File: config.mk
export PLATFORM = asap7
export DESIGN_NAME = rpn_tokenizer
export DESIGN_NICKNAME = d
export VERILOG_FILES = /design/src/rtl/rpn_pkg.sv /design/src/rtl/ascii_classify.sv /design/src/rtl/rpn_tokenizer.sv
export SDC_FILE = /design/constraint.sdc
export NUM_CORES = 1
export LEC_CHECK = 0
export ABC_AREA = 0
export BUFFER_PORTS_ARGS = -buffer_cell BUFx2_ASAP7_75t_R
export CORE_ASPECT_RATIO = 0.8
export CORE_MARGIN = 3
export CORE_UTILIZATION = 50
export CORNER = WC
export CTS_BUF_LIST = BUFx8_ASAP7_75t_R
export DETAILED_ROUTE_END_ITERATION = 10
export PLACE_DENSITY_LB_ADDON = 0.3
export SYNTH_ARGS = -nofsm -noshare
export SYNTH_HDL_FRONTEND = slang
export SYNTH_SLANG_ARGS = --single-unit
File: constraint.sdc
# times in ps, capacitances in fF
create_clock -name clk -period 1940 [get_ports clk]
set_input_delay 388 -clock clk [delete_from_list [all_inputs] [get_ports clk]]
set_output_delay 388 -clock clk [all_outputs]
set_load 1 [all_outputs]
File: src/rtl/rpn_pkg.sv
// ============================================================================
//  Module   : rpn_pkg
//  Purpose  : Shared token kinds, operator codes, ASCII constants and the
//             character class enum for the RPN tokenizer.
//  Revision : 1.0 - initial release
// ============================================================================
`default_nettype none

package rpn_pkg;

    localparam logic [1:0] TOK_NUM = 2'd0;
    localparam logic [1:0] TOK_OP  = 2'd1;
    localparam logic [1:0] TOK_EOL = 2'd2;
    localparam logic [1:0] TOK_ERR = 2'd3;

    localparam logic [3:0] OP_ADD = 4'd0;
    localparam logic [3:0] OP_SUB = 4'd1;
    localparam logic [3:0] OP_MUL = 4'd2;
    localparam logic [3:0] OP_DIV = 4'd3;

    localparam logic [7:0] ASCII_0     = 8'h30;
    localparam logic [7:0] ASCII_9     = 8'h39;
    localparam logic [7:0] ASCII_PLUS  = 8'h2B;
    localparam logic [7:0] ASCII_MINUS = 8'h2D;
    localparam logic [7:0] ASCII_STAR  = 8'h2A;
    localparam logic [7:0] ASCII_SLASH = 8'h2F;
    localparam logic [7:0] ASCII_SPACE = 8'h20;
    localparam logic [7:0] ASCII_TAB   = 8'h09;
    localparam logic [7:0] ASCII_LF    = 8'h0A;
    localparam logic [7:0] ASCII_CR    = 8'h0D;

    typedef enum logic [2:0] {
        CLS_DIGIT   = 3'd0,
        CLS_OP      = 3'd1,
        CLS_SPACE   = 3'd2,
        CLS_EOL     = 3'd3,
        CLS_INVALID = 3'd4
    } char_class_t;

    // Token kind produced by a non-digit, non-space delimiter.
    function automatic logic [1:0] delim_kind(input char_class_t cls);
        case (cls)
            CLS_OP:  delim_kind = TOK_OP;
            CLS_EOL: delim_kind = TOK_EOL;
            default: delim_kind = TOK_ERR;
        endcase
    endfunction

endpackage

`default_nettype wire

File: src/rtl/ascii_classify.sv
// ============================================================================
//  Module   : ascii_classify
//  Purpose  : Combinational byte classifier: class, digit value, operator code.
//             RPN_TOK_CRLF_EN treats carriage return as whitespace.
//  Revision : 1.0 - initial release
// ============================================================================
`default_nettype none

module ascii_classify
    import rpn_pkg::*;
(
    input  logic [7:0]  in_byte,
    output char_class_t cls,
    output logic [3:0]  digit,
    output logic [3:0]  op
);

    always_comb begin
        cls   = CLS_INVALID;
        digit = 4'd0;
        op    = 4'd0;
        if ((in_byte >= ASCII_0) && (in_byte <= ASCII_9)) begin
            cls   = CLS_DIGIT;
            digit = in_byte[3:0];
        end else begin
            case (in_byte)
                ASCII_PLUS:  begin cls = CLS_OP; op = OP_ADD; end
                ASCII_MINUS: begin cls = CLS_OP; op = OP_SUB; end
                ASCII_STAR:  begin cls = CLS_OP; op = OP_MUL; end
                ASCII_SLASH: begin cls = CLS_OP; op = OP_DIV; end
                ASCII_SPACE: cls = CLS_SPACE;
                ASCII_TAB:   cls = CLS_SPACE;
                ASCII_LF:    cls = CLS_EOL;
`ifdef RPN_TOK_CRLF_EN
                ASCII_CR:    cls = CLS_SPACE;
`endif
                default:     cls = CLS_INVALID;
            endcase
        end
    end

endmodule

`default_nettype wire

File: src/rtl/rpn_tokenizer.sv
// ============================================================================
//  Module   : rpn_tokenizer
//  Purpose  : Byte-stream tokenizer emitting NUM/OP/EOL/ERR tokens over
//             valid/ready. Optional macro RPN_TOK_CRLF_EN (CR as space).
//  Revision : 1.0 - initial release
// ============================================================================
`default_nettype none

module rpn_tokenizer
    import rpn_pkg::*;
#(
    parameter int NUM_WIDTH = 16
) (
    input  logic                 clk,
    input  logic                 rst,
    input  logic                 in_valid,
    input  logic [7:0]           in_byte,
    output logic                 in_ready,
    output logic                 out_valid,
    input  logic                 out_ready,
    output logic [1:0]           out_kind,
    output logic [NUM_WIDTH-1:0] out_value,
    output logic [3:0]           out_op,
    output logic                 out_ovf
);

    typedef enum logic [1:0] {
        ST_IDLE  = 2'd0,
        ST_ACCUM = 2'd1,
        ST_PEND  = 2'd2
    } state_t;

    state_t                r_state, w_state_next;
    logic [NUM_WIDTH-1:0]  r_acc, w_acc_next;
    logic                  r_ovf, w_ovf_next;
    logic [1:0]            r_pend_kind, w_pend_kind_next;
    logic [3:0]            r_pend_op, w_pend_op_next;
    logic                  r_out_valid, w_out_valid_next;
    logic [1:0]            r_out_kind, w_out_kind_next;
    logic [NUM_WIDTH-1:0]  r_out_value, w_out_value_next;
    logic [3:0]            r_out_op, w_out_op_next;
    logic                  r_out_ovf, w_out_ovf_next;

    char_class_t           w_cls;
    logic [3:0]            w_digit;
    logic [3:0]            w_op;
    logic                  w_accept;
    logic                  w_out_fire;
    logic [NUM_WIDTH+3:0]  w_full;

    ascii_classify u_classify (
        .in_byte (in_byte),
        .cls     (w_cls),
        .digit   (w_digit),
        .op      (w_op)
    );

    assign in_ready   = !rst && (r_state != ST_PEND) && (!r_out_valid || out_ready);
    assign w_accept   = in_valid && in_ready;
    assign w_out_fire = r_out_valid && out_ready;

    // acc*10 + digit as (acc<<3)+(acc<<1)+digit; the top 4 bits flag overflow.
    assign w_full = ({4'd0, r_acc} << 3) + ({4'd0, r_acc} << 1)
                  + {{NUM_WIDTH{1'b0}}, w_digit};

    assign out_valid = r_out_valid;
    assign out_kind  = r_out_kind;
    assign out_value = r_out_value;
    assign out_op    = r_out_op;
    assign out_ovf   = r_out_ovf;

    always_comb begin
        w_state_next     = r_state;
        w_acc_next       = r_acc;
        w_ovf_next       = r_ovf;
        w_pend_kind_next = r_pend_kind;
        w_pend_op_next   = r_pend_op;
        w_out_valid_next = r_out_valid && !out_ready;
        w_out_kind_next  = r_out_kind;
        w_out_value_next = r_out_value;
        w_out_op_next    = r_out_op;
        w_out_ovf_next   = r_out_ovf;

        case (r_state)
            ST_IDLE: begin
                if (w_accept) begin
                    if (w_cls == CLS_DIGIT) begin
                        w_acc_next   = {{(NUM_WIDTH-4){1'b0}}, w_digit};
                        w_ovf_next   = 1'b0;
                        w_state_next = ST_ACCUM;
                    end else if (w_cls != CLS_SPACE) begin
                        w_out_valid_next = 1'b1;
                        w_out_kind_next  = delim_kind(w_cls);
                        w_out_value_next = '0;
                        w_out_op_next    = (w_cls == CLS_OP) ? w_op : 4'd0;
                        w_out_ovf_next   = 1'b0;
                    end
                end
            end
            ST_ACCUM: begin
                if (w_accept) begin
                    if (w_cls == CLS_DIGIT) begin
                        w_acc_next = w_full[NUM_WIDTH-1:0];
                        w_ovf_next = r_ovf || (w_full[NUM_WIDTH+3:NUM_WIDTH] != 4'd0);
                    end else begin
                        w_out_valid_next = 1'b1;
                        w_out_kind_next  = TOK_NUM;
                        w_out_value_next = r_acc;
                        w_out_op_next    = 4'd0;
                        w_out_ovf_next   = r_ovf;
                        if (w_cls == CLS_SPACE) begin
                            w_state_next = ST_IDLE;
                        end else begin
                            w_pend_kind_next = delim_kind(w_cls);
                            w_pend_op_next   = (w_cls == CLS_OP) ? w_op : 4'd0;
                            w_state_next     = ST_PEND;
                        end
                    end
                end
            end
            ST_PEND: begin
                // Delimiter token follows the NUM with no idle cycle between.
                if (w_out_fire) begin
                    w_out_valid_next = 1'b1;
                    w_out_kind_next  = r_pend_kind;
                    w_out_value_next = '0;
                    w_out_op_next    = r_pend_op;
                    w_out_ovf_next   = 1'b0;
                    w_state_next     = ST_IDLE;
                end
            end
            default: w_state_next = ST_IDLE;
        endcase
    end

    always_ff @(posedge clk or posedge rst) begin
        if (rst) begin
            r_state     <= ST_IDLE;
            r_acc       <= '0;
            r_ovf       <= 1'b0;
            r_pend_kind <= TOK_NUM;
            r_pend_op   <= 4'd0;
            r_out_valid <= 1'b0;
            r_out_kind  <= TOK_NUM;
            r_out_value <= '0;
            r_out_op    <= 4'd0;
            r_out_ovf   <= 1'b0;
        end else begin
            r_state     <= w_state_next;
            r_acc       <= w_acc_next;
            r_ovf       <= w_ovf_next;
            r_pend_kind <= w_pend_kind_next;
            r_pend_op   <= w_pend_op_next;
            r_out_valid <= w_out_valid_next;
            r_out_kind  <= w_out_kind_next;
            r_out_value <= w_out_value_next;
            r_out_op    <= w_out_op_next;
            r_out_ovf   <= w_out_ovf_next;
        end
    end

endmodule

`default_nettype wire

==> qor.log, run 1 <==
qor: clock_tree.cts_resized 0
qor: die.design.portCount 37
qor: clock_tree.cts_tree built
qor: finish.area_delta_synth_final 8.54%
qor: clock_tree.postCtsSetupBuffers 0
qor: synth.synthXorXnorAreaFrac 0.116
qor: clock_tree.holdBufCountCts 0
qor: finish.final_core_util 0.565
qor: timing.worst_slack 938 ps
qor: critical_path.path_class input pin to register
qor: global_routing.first_global_vias 3795
qor: synth.synthesized_area_fraction_occupied_by_and_or_nand_nor_cells 0.248
qor: pwr.power.switching_fraction 0.419
qor: synth.yosysSeqAreaShare 0.286
qor: route.finalWirelength 1.26 mm
qor: route.drtIter0Drc 124
qor: pwr.p_comb_frac 0.647
qor: pwr.power.ir.vdd_worst 0.000591 V
qor: synth.synth-async-reset-ratio 1.00
qor: min_path.whs_path_depth 1
qor: timing.normalized_max_slew_margin 0.213
qor: die.die-width 18.2 µm
qor: route.routed-via-count 4348
qor: pwr.seq_power_share 0.229
qor: die.rows 35
qor: die.fp.dieArea 287 µm²
qor: synth.count_of_yosys_warnings_during_synthesis 1
qor: run.max_cap_viol_count 0
qor: synth.avgSynthCellArea 0.128 µm²
qor: timing.slew_viol_final 0
qor: placement.dpl.cell_count 587
qor: pwr.power_switching 54.3 µW
qor: route.wl_m3 572 µm
qor: run_status.status finished clean
qor: timing.clock_skew 4.15 ps
qor: synth.ys_types 47
qor: die.die_h 15.8 µm
qor: critical_path.r2r_cells 9
qor: route.avgViaCountPerCell 7.31
qor: route.topRoutingLayerUsed M5
qor: global_routing.gr-total-overflow 0
qor: die.floorplan.initialDensity 0.520
qor: timing.fin_crit_sh 0.517
qor: critical_path.worst-endpoint-required 1982 ps
qor: critical_path.critical_path_peak_fanout 9
qor: critical_path.crit_arrival 1044 ps
qor: timing.report.final.setup_viol 0
qor: timing.setup-tns-final 0 ps
qor: placement.place.port_buffers 34
qor: synth.synth.cell_area 59.7 µm²
qor: placement.post-dp-hpwl 991 µm
qor: pwr.cellInternalPower 74.6 µW
qor: timing.fmaxAchievable 998 MHz
qor: global_routing.maximum_number_of_pins_on_one_net_before_global_route_repair 32
qor: die.fp.coreArea 115 µm²
qor: critical_path.start_kind input pin
qor: clock_tree.path_clk_slew 28 ps
qor: finish.nFillCells 595
qor: pwr.power_per_cell_area 2000 nW/µm²
qor: synth.ys_ff_latch 45
qor: clock_tree.ctsHtreeMaxLevel 2
qor: clock_tree.cts_sinks 45
qor: timing.hold_violations 0
qor: critical_path.critPathCaptureType register
qor: placement.dp_slack 868 ps
qor: clock_tree.cts_buffers 5
qor: min_path.holdCritPathClass register to register
qor: clock_tree.clk_latency 71 ps
qor: clock_tree.clockRootBuffer BUFx8
qor: route.wire_per_inst 2.12 µm
qor: synth.post_synth_inst_count 465
qor: route.remaining_drc_errors 0
qor: pwr.clock_power_share 0.125
qor: route.dr_wl_m4 178 µm
qor: clock_tree.cts.path.max_buffers 2
qor: timing.actual_transition_at_the_worst_max_transition_pin 252 ps
qor: route.routed_m2_length 483 µm
qor: timing.fin_crit 1002 ps
qor: finish.fin_cells 595
qor: finish.fin_nets 539
qor: synth.synth_comb_area_leader simple AND/OR/NAND/NOR gates
qor: route.drt_pass1_iterations 3
qor: synth.synth_fa_ha_area_frac 0.0278
qor: global_routing.grt_first_pass_wirelength 1.98 mm
qor: pwr.cellLeakagePower 662 nW
qor: synth.synthFlopType DFFASRHQNx1
qor: finish.proportion_of_layout_cells_with_a_drive_suffix_above_1 0.345
qor: route.post_route_antenna_net_violation_count 0
qor: placement.place_congestion 0.549
qor: timing.unrepaired_setup_endpoints_after_global_routing no
qor: finish.n_antenna_cell 0
qor: global_routing.groute.usage.overall 0.0525
qor: synth.synth_compound_area_frac 0.228
-- cells in the mapped netlist (2+ instances only) --
cell type / number / share of area
AND2x2: 30 / 0.044
AND3x1: 31 / 0.045
AND4x1: 4 / 0.0068
AND5x1: 2 / 0.0039
AO211x2: 3 / 0.012
AO21x1: 45 / 0.066
AO21x2: 2 / 0.0034
AOI211x1: 4 / 0.012
AOI21x1: 8 / 0.016
AOI221x1: 2 / 0.0068
BUFx2: 15 / 0.018
BUFx3: 5 / 0.0073
BUFx4f: 2 / 0.0039
BUFx6f: 9 / 0.022
DFFASRHQNx1: 45 / 0.29
FAx1: 3 / 0.010
INVx1: 56 / 0.041
MAJx2: 8 / 0.018
NAND2x1: 27 / 0.040
NOR2x1: 13 / 0.019
NOR3x1: 3 / 0.0081
OA211x2: 10 / 0.020
OA21x2: 14 / 0.024
OA22x2: 2 / 0.0049
OA31x2: 2 / 0.0073
OAI21x1: 7 / 0.014
OAI22x1: 13 / 0.032
OR2x2: 14 / 0.021
OR3x1: 21 / 0.031
OR4x1: 8 / 0.014
XNOR2x1: 3 / 0.0088
XNOR2x2: 31 / 0.083
XOR2x2: 9 / 0.024
-- power groups by stage --
stage	sequential [mW]	clock, mW	combinational (mW)
after global routing	0.0301	0.0169	0.0876
final	0.0296	0.0162	0.0837
after floorplan	0.0253	0	0.0822
after global placement	0.0298	0	0.0828
after detailed placement	0.0299	0	0.0833
after CTS	0.0295	0.0163	0.0837
-- layer usage --
metal  up-vias  GRT usage
M4          33     0.0200
M2        2386      0.134
M7           -          0
M3         302     0.0937
M6           0          0
M1        1627          -
M5           0    0.00786
-- logic make-up (layout without fill, tap and decap cells) --
family | count (synthesis) | count (layout)
other cells | 2 | 47
xor+xnor | 43 | 43
flops | 45 | 45
buf+inv | 88 | 103
compound gates | 116 | 116
simple gates | 160 | 160
fa+ha+maj | 11 | 11
-- stage by stage --
| stage | hold slack (ps) | power, mW | area [µm²] |
|---|---|---|---|
| after floorplan | 79.1 | 0.107 | 61.7 |
| after global placement | 82.4 | 0.113 | 63.4 |
| after detailed placement | 82.7 | 0.113 | 63.4 |
| after CTS | 83.7 | 0.129 | 64.8 |
| after global routing | 86.8 | 0.135 | 64.8 |
| final | 83.3 | 0.130 | 64.8 |
-- critical path, cell delays in order --
cell      delay (ps)
BUFx2             37
OA21x2            44
NOR3x1            34
AND2x2            43
FAx1             143
AO21x1            59
OR4x1             63
OAI21x1           33
AO21x2            49
AO221x2           48
AOI211x1          30
AOI21x1           26
OA31x2            44
-- state kept, by name, indices dropped and copies added (netlist names) --
name / flops
out_kind: 2
out_op: 2
out_ovf: 1
out_valid: 1
out_value: 16
r_acc: 16
r_ovf: 1
r_pend_kind: 2
r_pend_op: 2
r_state: 2
-- cell usage in the layout, fill, tap and decap left out, types with 4 or more instances in the layout --
master / Yosys / routed
AOI211x1: 4 / 4
INVx1: 56 / 55
OR4x1: 8 / 8
AND4x1: 4 / 4
XNOR2x2: 31 / 31
OA21x2: 14 / 14
AO21x1: 45 / 45
DFFASRHQNx1: 45 / 45
OAI21x1: 7 / 7
OR2x2: 14 / 14
BUFx8: 0 / 5
AND2x2: 30 / 30
TIEHIx1: 1 / 45
OR3x1: 21 / 21
BUFx2: 15 / 38
AND3x1: 31 / 31
NOR2x1: 13 / 13
AOI21x1: 8 / 8
OAI22x1: 13 / 13
XOR2x2: 9 / 9
NAND2x1: 27 / 27
MAJx2: 8 / 8
OA211x2: 10 / 10
-- worst paths after layout --
kind                                      to  slack [ps]        from
worst max register to register         r_ovf        1212  r_state[1]
worst min register to register       out_ovf          83     out_ovf
min in group asynchronous       out_value[0]         335         rst
max in group asynchronous       out_value[1]        1436         rst
worst min-delay path                 out_ovf          83     out_ovf
worst max-delay path                   r_ovf         938  in_byte[3]
-- final cells by class --
cell class | count | area [µm²] | area share
Multi-Input combinational cell | 330 | 37.0 | 0.571
Clock inverter | 3 | 0.510 | 0.00787
Timing Repair Buffer | 38 | 2.77 | 0.0427
Tap cell | 70 | 2.04 | 0.0315
Clock buffer | 5 | 0.875 | 0.0135
Inverter | 57 | 2.52 | 0.0389
Sequential cell | 45 | 17.1 | 0.263
Tie cell | 47 | 2.06 | 0.0317
No activity file was read; power rests on OpenSTA's default activity.
==> run 2: changes to the inputs <==
==> constraint.sdc (replaced) <==
# times in ps, capacitances in fF
create_clock -name clk -period 926 [get_ports clk]
set_input_delay 185.2 -clock clk [delete_from_list [all_inputs] [get_ports clk]]
set_output_delay 185.2 -clock clk [all_outputs]
set_load 1 [all_outputs]
==> run 2 against run 1 <==
Sequential power is 110% higher. Clock skew is 1.6 ps higher. Register-to-register slack worse by 1000 ps. Worst hold slack worse by 0.095 ps.
==> qor.log, run 2 (same netlist as run 1, synthesis figures left out) <==
qor: finish.mostFrequentLayoutCell INVx1
qor: route.routed_m2_length 498 µm [+3.1%]
qor: run.max_cap_viol_count 0 [unchanged]
qor: clock_tree.cts_resized 0 [unchanged]
qor: clock_tree.ctsHtreeMaxLevel 2 [unchanged]
qor: critical_path.path_class input pin to register
qor: die.die-width 18.2 µm [unchanged]
qor: route.wire_per_inst 2.12 µm [+0.23%]
qor: die.rows 35 [unchanged]
qor: route.remaining_drc_errors 0 [unchanged]
qor: clock_tree.cts_sinks 45 [unchanged]
qor: route.drtIter0Drc 114 [-8.1%]
qor: min_path.holdCritPathClass register to register
qor: run_status.status finished clean
qor: critical_path.start_kind input pin
qor: critical_path.crit_arrival 848 ps [-196 ps]
qor: critical_path.cpLargestDelayFamily compound AO/OA/AOI/OAI gates
qor: clock_tree.cts_tree built
qor: pwr.cellLeakagePower 664 nW [+0.23%]
qor: global_routing.groute.layer.m2.usage 0.132 [-0.00213]
qor: global_routing.groute.usage.overall 0.0524 [-0.0000765]
qor: timing.actual_transition_at_the_worst_max_transition_pin 255 ps [+2.92 ps]
qor: clock_tree.cts_buffers 5 [unchanged]
qor: clock_tree.clockRootBuffer BUFx8
qor: finish.nFillCells 578 [-2.9%]
qor: placement.place.port_buffers 34 [unchanged]
qor: clock_tree.postCtsSetupBuffers 0 [unchanged]
qor: clock_tree.cts.path.max_buffers 2 [unchanged]
qor: timing.setup-tns-final 0 ps [unchanged]
qor: critical_path.path_cells BUFx2, OA21x2, NOR3x1, AND2x2, FAx1, AO21x1, OR4x1, OAI21x1, AO21x2, AO221x2, AOI211x1, AOI21x1, OA31x2
qor: global_routing.gr-max-usage-layer M2
qor: finish.proportion_of_layout_cells_with_a_drive_suffix_above_1 0.346 [+0.00125]
qor: clock_tree.clk_latency 73 ps [about the same]
qor: timing.fmaxAchievable 1240 MHz
qor: global_routing.grt.m4_usage 0.0185 [-0.00151]
qor: die.die_h 15.8 µm [unchanged]
qor: critical_path.critical_path_peak_fanout 6 [-3]
qor: timing.final.hold.worst_slack 83.2 ps [-0.0947 ps]
qor: finish.n_antenna_cell 0 [unchanged]
qor: route.avgViaCountPerCell 7.32 [+0.22%]
qor: die.fp.dieArea 287 µm² [unchanged]
qor: pwr.power_per_cell_area 4160 nW/µm² [+110%]
qor: placement.post-dp-hpwl 1000 µm [+0.86%]
qor: finish.top_library_cells_by_usage_in_the_layout_fill_and_taps_aside INVx1, AO21x1, DFFASRHQNx1, TIEHIx1, BUFx2
qor: timing.normalized_max_slew_margin 0.204 [-0.00913]
qor: route.post_route_antenna_net_violation_count 0 [unchanged]
qor: route.wl_m3 579 µm [+1.2%]
qor: timing.fin_crit_sh 0.870
qor: finish.fin_nets 540 [+0.19%]
qor: route.routed-via-count 4365 [+0.39%]
qor: critical_path.timing.critical_path.buf_inv 1 [unchanged]
qor: clock_tree.holdBufCountCts 0 [unchanged]
qor: critical_path.reg2reg_slack 203 ps [-1009 ps]
qor: timing.hold_violations 0 [unchanged]
qor: critical_path.worst-endpoint-required 969 ps [-1013 ps]
qor: route.drt_pass1_iterations 4 [+1]
qor: global_routing.gr-total-overflow 0 [unchanged]
qor: die.floorplan.initialDensity 0.520 [unchanged]
qor: global_routing.grt_first_pass_wirelength 1.96 mm [-0.86%]
qor: global_routing.maximum_number_of_pins_on_one_net_before_global_route_repair 30 [-6.3%]
qor: clock_tree.path_clk_slew 30 ps [about the same]
qor: die.design.portCount 37 [unchanged]
qor: global_routing.first_global_vias 3767 [-0.74%]
qor: pwr.power.ir.vdd_worst 0.00137 V [+130%]
qor: timing.clock_skew 5.70 ps [+1.55 ps]
qor: global_routing.grt.m3_usage 0.0966 [+0.00293]
qor: route.finalWirelength 1.27 mm [+0.40%]
qor: route.dr_wl_m4 161 µm [-9.6%]
qor: placement.place_congestion 0.552 [+0.53%]
qor: finish.area_delta_synth_final 8.67%
qor: timing.slew_viol_final 0 [unchanged]
qor: timing.unrepaired_setup_endpoints_after_global_routing no
qor: die.fp.coreArea 115 µm² [unchanged]
qor: critical_path.crit_path_max_incr_delay 141 ps [about the same]
qor: timing.fin_crit 806 ps
qor: timing.report.final.setup_viol 0 [unchanged]
qor: critical_path.crit_slowest_cell FAx1
qor: critical_path.critPathCaptureType register
run 2: worst paths after layout:
kind / startpoint / end / cells past startpoint
max reg2reg: r_acc[2] / r_ovf / 10
max in group asynchronous: rst / out_value[1] / 3
max: in_byte[2] / r_ovf / 13
min: out_ovf / out_ovf / 1
min in group asynchronous: rst / out_op[1] / 2
min reg2reg: out_ovf / out_ovf / 1
run 2: final cells by class:
cell class / count / area (µm²) / share of cell area
clock inverters: 3 / 0.510 / 0.00786
well taps: 70 / 2.04 / 0.0315
clock buffers: 5 / 0.875 / 0.0135
flip-flops and latches: 45 / 17.1 / 0.263
tie cells: 47 / 2.06 / 0.0317
repair buffers: 39 / 2.84 / 0.0438
multi-input cells: 330 / 37.0 / 0.570
inverters: 57 / 2.52 / 0.0389
run 2: per-layer routing:
layer | share of wire | vias to the layer above
M5 | 0.021 | 0
M2 | 0.39 | 2424
M7 | 0 | -
M6 | 0 | 0
M3 | 0.46 | 279
M1 | - | 1627
M4 | 0.13 | 35
run 2: report_power, final:
part	switching, mW	leakage (nW)	internal, mW
sequential	0.0167	101	0.0454
clock	0.0177	21.6	0.0161
combinational	0.0789	541	0.0948
run 2: per-stage QoR:
step           std cells  area, µm²   util  total power, mW  worst slack (ps)
4_1_cts              596       64.9  0.565            0.270               129
6_report             596       64.9  0.565            0.270               120
3_3_place_gp         588       63.5  0.553            0.235              73.9
2_1_floorplan        510       61.7      -            0.224               124
3_5_place_dp         588       63.5  0.553            0.237              50.8
5_1_grt              596       64.9  0.565            0.280               105
==> run 3: changes to the inputs <==
--- a/config.mk
+++ b/config.mk
@@ -5,7 +5,7 @@
 export SDC_FILE = /design/constraint.sdc
 export NUM_CORES = 1
 export LEC_CHECK = 0
-export ABC_AREA = 0
+export ABC_AREA = 1
 export BUFFER_PORTS_ARGS = -buffer_cell BUFx2_ASAP7_75t_R
 export CORE_ASPECT_RATIO = 0.8
 export CORE_MARGIN = 3
==> run 3 against run 2 <==
Combinational power fell by 34%. Clock-buffer cell count did not move. Power fell by 23%. Synthesized cell count did not move. Critical path depth rose by 2. Global-route usage fell by 0.23 points. Sequential share of layout area rose by 1.9 points. First-iteration DRC count fell by 45%. Cell count fell by 0.50%. Highest routed layer unchanged.
==> qor.log, run 3 <==
qor: finish.top_library_cells_by_usage_in_the_layout_fill_and_taps_aside INVx1, AO21x1, DFFASRHQNx1, TIEHIx1, NOR2x1
qor: timing.fin_crit 785 ps [-20.9 ps]
qor: synth.ys_types 37 [-21%]
qor: timing.clock_skew 4.24 ps [-1.45 ps]
qor: critical_path.crit_path_max_incr_delay 125 ps [-16 ps]
qor: clock_tree.cts.path.max_buffers 2 [unchanged]
qor: critical_path.path_class input pin to register
qor: route.routed_m2_length 443 µm [-11%]
qor: die.design.portCount 37 [unchanged]
qor: timing.setup-tns-final 0 ps [unchanged]
qor: critical_path.crit_arrival 819 ps [-29 ps]
qor: min_path.hold_start out_ovf
qor: critical_path.reg2reg_slack 268 ps [+66 ps]
qor: critical_path.worst-endpoint-required 961 ps [-8 ps]
qor: route.remaining_drc_errors 0 [unchanged]
qor: timing.unrepaired_setup_endpoints_after_global_routing no
qor: timing.fmaxAchievable 1270 MHz [+2.7%]
qor: finish.proportion_of_layout_cells_with_a_drive_suffix_above_1 0.243 [-0.103]
qor: synth.post_synth_inst_count 465 [unchanged]
qor: pwr.power.ir.vdd_worst 0.00103 V [-25%]
qor: min_path.holdCritPathClass register to register
qor: clock_tree.clk_latency 71 ps [about the same]
qor: die.die-width 17.7 µm [-2.9%]
qor: global_routing.groute.usage.overall 0.0501 [-0.00233]
qor: die.die_h 15.4 µm [-2.6%]
qor: critical_path.r2r_cells 11 [+1]
qor: die.floorplan.initialDensity 0.527 [+0.00652]
qor: placement.place_congestion 0.539 [-2.4%]
qor: timing.hold_violations 0 [unchanged]
qor: finish.design_area 60.5 µm² [-6.8%]
qor: route.finalWirelength 1.13 mm [-11%]
qor: pwr.cellLeakagePower 654 nW [-1.4%]
qor: route.routed-via-count 3975 [-8.9%]
qor: run.max_cap_viol_count 0 [unchanged]
qor: global_routing.first_global_vias 3540 [-6.0%]
qor: placement.post-dp-hpwl 890 µm [-11%]
qor: clock_tree.holdBufCountCts 0 [unchanged]
qor: die.fp.dieArea 272 µm² [-5.4%]
qor: critical_path.crit_slowest_cell FAx1
qor: route.drt_pass1_iterations 4 [unchanged]
qor: global_routing.maximum_number_of_pins_on_one_net_before_global_route_repair 46 [+53%]
qor: synth.synth_top_area_share 0.312 [+0.0260]
qor: critical_path.start_kind input pin
qor: global_routing.grt_first_pass_wirelength 1.78 mm [-9.1%]
qor: placement.placed_cell_area 59.1 µm² [-6.9%]
qor: timing.slew_viol_final 0 [unchanged]
qor: critical_path.worst_r2r_startpoint r_state[0]
qor: timing.report.final.setup_viol 0 [unchanged]
qor: pwr.power_per_cell_area 3430 nW/µm² [-18%]
qor: synth.synth_top_cells_by_area DFFASRHQNx1, AO21x1, INVx1, NOR2x1, AND2x2
qor: route.post_route_antenna_net_violation_count 0 [unchanged]
qor: synth.avgSynthCellArea 0.118 µm² [-8.4%]
qor: route.wl_m3 516 µm [-11%]
qor: route.avgViaCountPerCell 6.70 [-8.5%]
qor: route.drtIter0Drc 63 [-45%]
qor: clock_tree.clockRootBuffer BUFx8
qor: clock_tree.cts_tree built
qor: timing.fin_crit_sh 0.848 [-0.0225]
qor: clock_tree.cts_buffers 5 [unchanged]
qor: clock_tree.path_clk_slew 29 ps [about the same]
qor: die.fp.coreArea 104 µm² [-9.5%]
qor: finish.fin_nets 541 [+0.19%]
qor: pwr.p_comb_frac 0.548 [-0.097]
qor: run_status.status finished clean
qor: min_path.timing.hold.worst_endpoint out_ovf
qor: pwr.power.switching_fraction 0.450 [+0.0306]
qor: synth.post_synth_most_frequent_cells INVx1, AO21x1, DFFASRHQNx1
qor: min_path.whs_path_depth 1 [unchanged]
qor: finish.area_delta_synth_final 10.5%
qor: pwr.cellInternalPower 114 µW [-27%]
qor: critical_path.crit_reg_reg_endpoint r_acc[2]
qor: synth.synth-async-reset-ratio 1.00 [unchanged]
qor: placement.place.port_buffers 34 [unchanged]
qor: clock_tree.cts_resized 0 [unchanged]
qor: synth.synthMostInstantiatedCell INVx1
qor: clock_tree.cts_sinks 45 [unchanged]
qor: route.wire_per_inst 1.90 µm [-11%]
qor: synth.ys_ff_latch 45 [unchanged]
qor: clock_tree.ctsHtreeMaxLevel 2 [unchanged]
qor: synth.synth.cell_area 54.7 µm² [-8.4%]
qor: critical_path.critical_path_peak_fanout 7 [+1]
qor: pwr.power_switching 93.4 µW [-18%]
qor: critical_path.critical-path-top-cell-by-count OAI21x1
qor: pwr.clock_power_share 0.163 [+0.038]
qor: finish.n_antenna_cell 0 [unchanged]
qor: clock_tree.postCtsSetupBuffers 0 [unchanged]
qor: timing.worst_slack 141 ps [+20.9 ps]
qor: synth.synthFlopType DFFASRHQNx1
qor: timing.normalized_max_slew_margin 0.243 [+0.0384]
qor: global_routing.gr-total-overflow 0 [unchanged]
qor: die.rows 33 [-5.7%]
qor: synth.count_of_yosys_warnings_during_synthesis 1 [unchanged]
qor: pwr.seq_power_share 0.289 [+0.059]
qor: synth.yosysSeqAreaShare 0.312 [+0.0260]
qor: finish.mostFrequentLayoutCell INVx1
qor: pwr.post-layout-total-power 208 µW [-23%]
qor: placement.dp_slack 68.1 ps [+17.3 ps]
qor: critical_path.critPathCaptureType register
qor: critical_path.path_cells BUFx2, NOR2x1, OAI21x1, NOR2x2, AND2x2, FAx1, INVx1, NAND2x1, OAI21x1, OAI21x1, NAND2x2, AO21x2, AOI21x1, AND2x2, OAI22x1
qor: synth.synth.largest_area_cell DFFASRHQNx1
qor: route.dr_wl_m4 144 µm [-11%]
qor: finish.nFillCells 559 [-3.3%]
qor: timing.actual_transition_at_the_worst_max_transition_pin 242 ps [-12.3 ps]
-- run 3: cell types whose count changed in the layout (fill, tap and decap cells not counted), moves of 9 or more --
cell,delta
OAI21x1,+13
NOR2x1,+25
OAI22x1,-11
XNOR2x2,-23
INVx1,+33
OR2x2,-12
OA211x2,-9
OR3x1,-12
-- run 3: cell families (layout without fill, tap and decap cells) --
family / count (synthesis) / in the layout / synth area share
buffers and inverters: 120 / 137 / 0.115
adders and majority gates: 3 / 3 / 0.0112
and+or+nand+nor: 146 / 146 / 0.251
AOI/OAI and AO/OA: 127 / 127 / 0.245
DFF: 45 / 45 / 0.312
xor gates and xnor gates: 22 / 22 / 0.0645
other: 2 / 47 / 0.00160
-- run 3: power by group through the flow --
stage | combinational (mW) | clock, mW | sequential, mW
floorplan | 0.102 | 0 | 0.0576
global placement | 0.113 | 0 | 0.0607
detailed placement | 0.114 | 0 | 0.0609
CTS | 0.115 | 0.0344 | 0.0600
global route | 0.121 | 0.0359 | 0.0608
finish | 0.114 | 0.0339 | 0.0599
-- run 3: how the worst max path moves through the flow --
stage,startpoint,endpoint,slack [ps],depth (start not counted)
after floorplan,rst,out_value[3],133,11
after global routing,in_byte[1],r_acc[15],114,15
after CTS,in_byte[1],r_acc[15],147,15
after detailed placement,in_byte[1],r_ovf,68,15
after global placement,in_byte[1],r_ovf,92,15
final,in_byte[1],r_acc[15],141,15
-- run 3: cell type report --
cell class                 instances  area [µm²]  area share
clock buffer                       5       0.875      0.0145
tie                               47        2.06      0.0340
tap                               66        1.92      0.0318
clock inverter                     3       0.510     0.00843
inverter                          93        4.16      0.0687
sequential                        45        17.1       0.282
multi-input combinational        298        31.3       0.517
timing repair buffer              36        2.64      0.0436
-- run 3: metrics by stage --
| stage | hold slack [ps] | instances | util |
|---|---|---|---|
| floorplan | 79.1 | 510 | - |
| global placement | 83.3 | 585 | 0.569 |
| detailed placement | 84.2 | 585 | 0.569 |
| CTS | 84.0 | 593 | 0.582 |
| global route | 86.4 | 593 | 0.582 |
| finish | 83.0 | 593 | 0.582 |
-- run 3: layer usage --
metal  up-vias  track usage  part of all wire
M4          31       0.0202              0.13
M2        2172        0.118              0.39
M7           -            0                 0
M5           0      0.00995             0.020
M3         230       0.0943              0.46
M1        1542            -                 -
M6           0            0                 0
-- run 3: worst max-delay path, delay by kind of cell --
kind                       cells  cell delay, ps
and+or+nand+nor                6             221
adders and majority gates      1             125
AOI/OAI and AO/OA              6             183
buffers and inverters          2             101
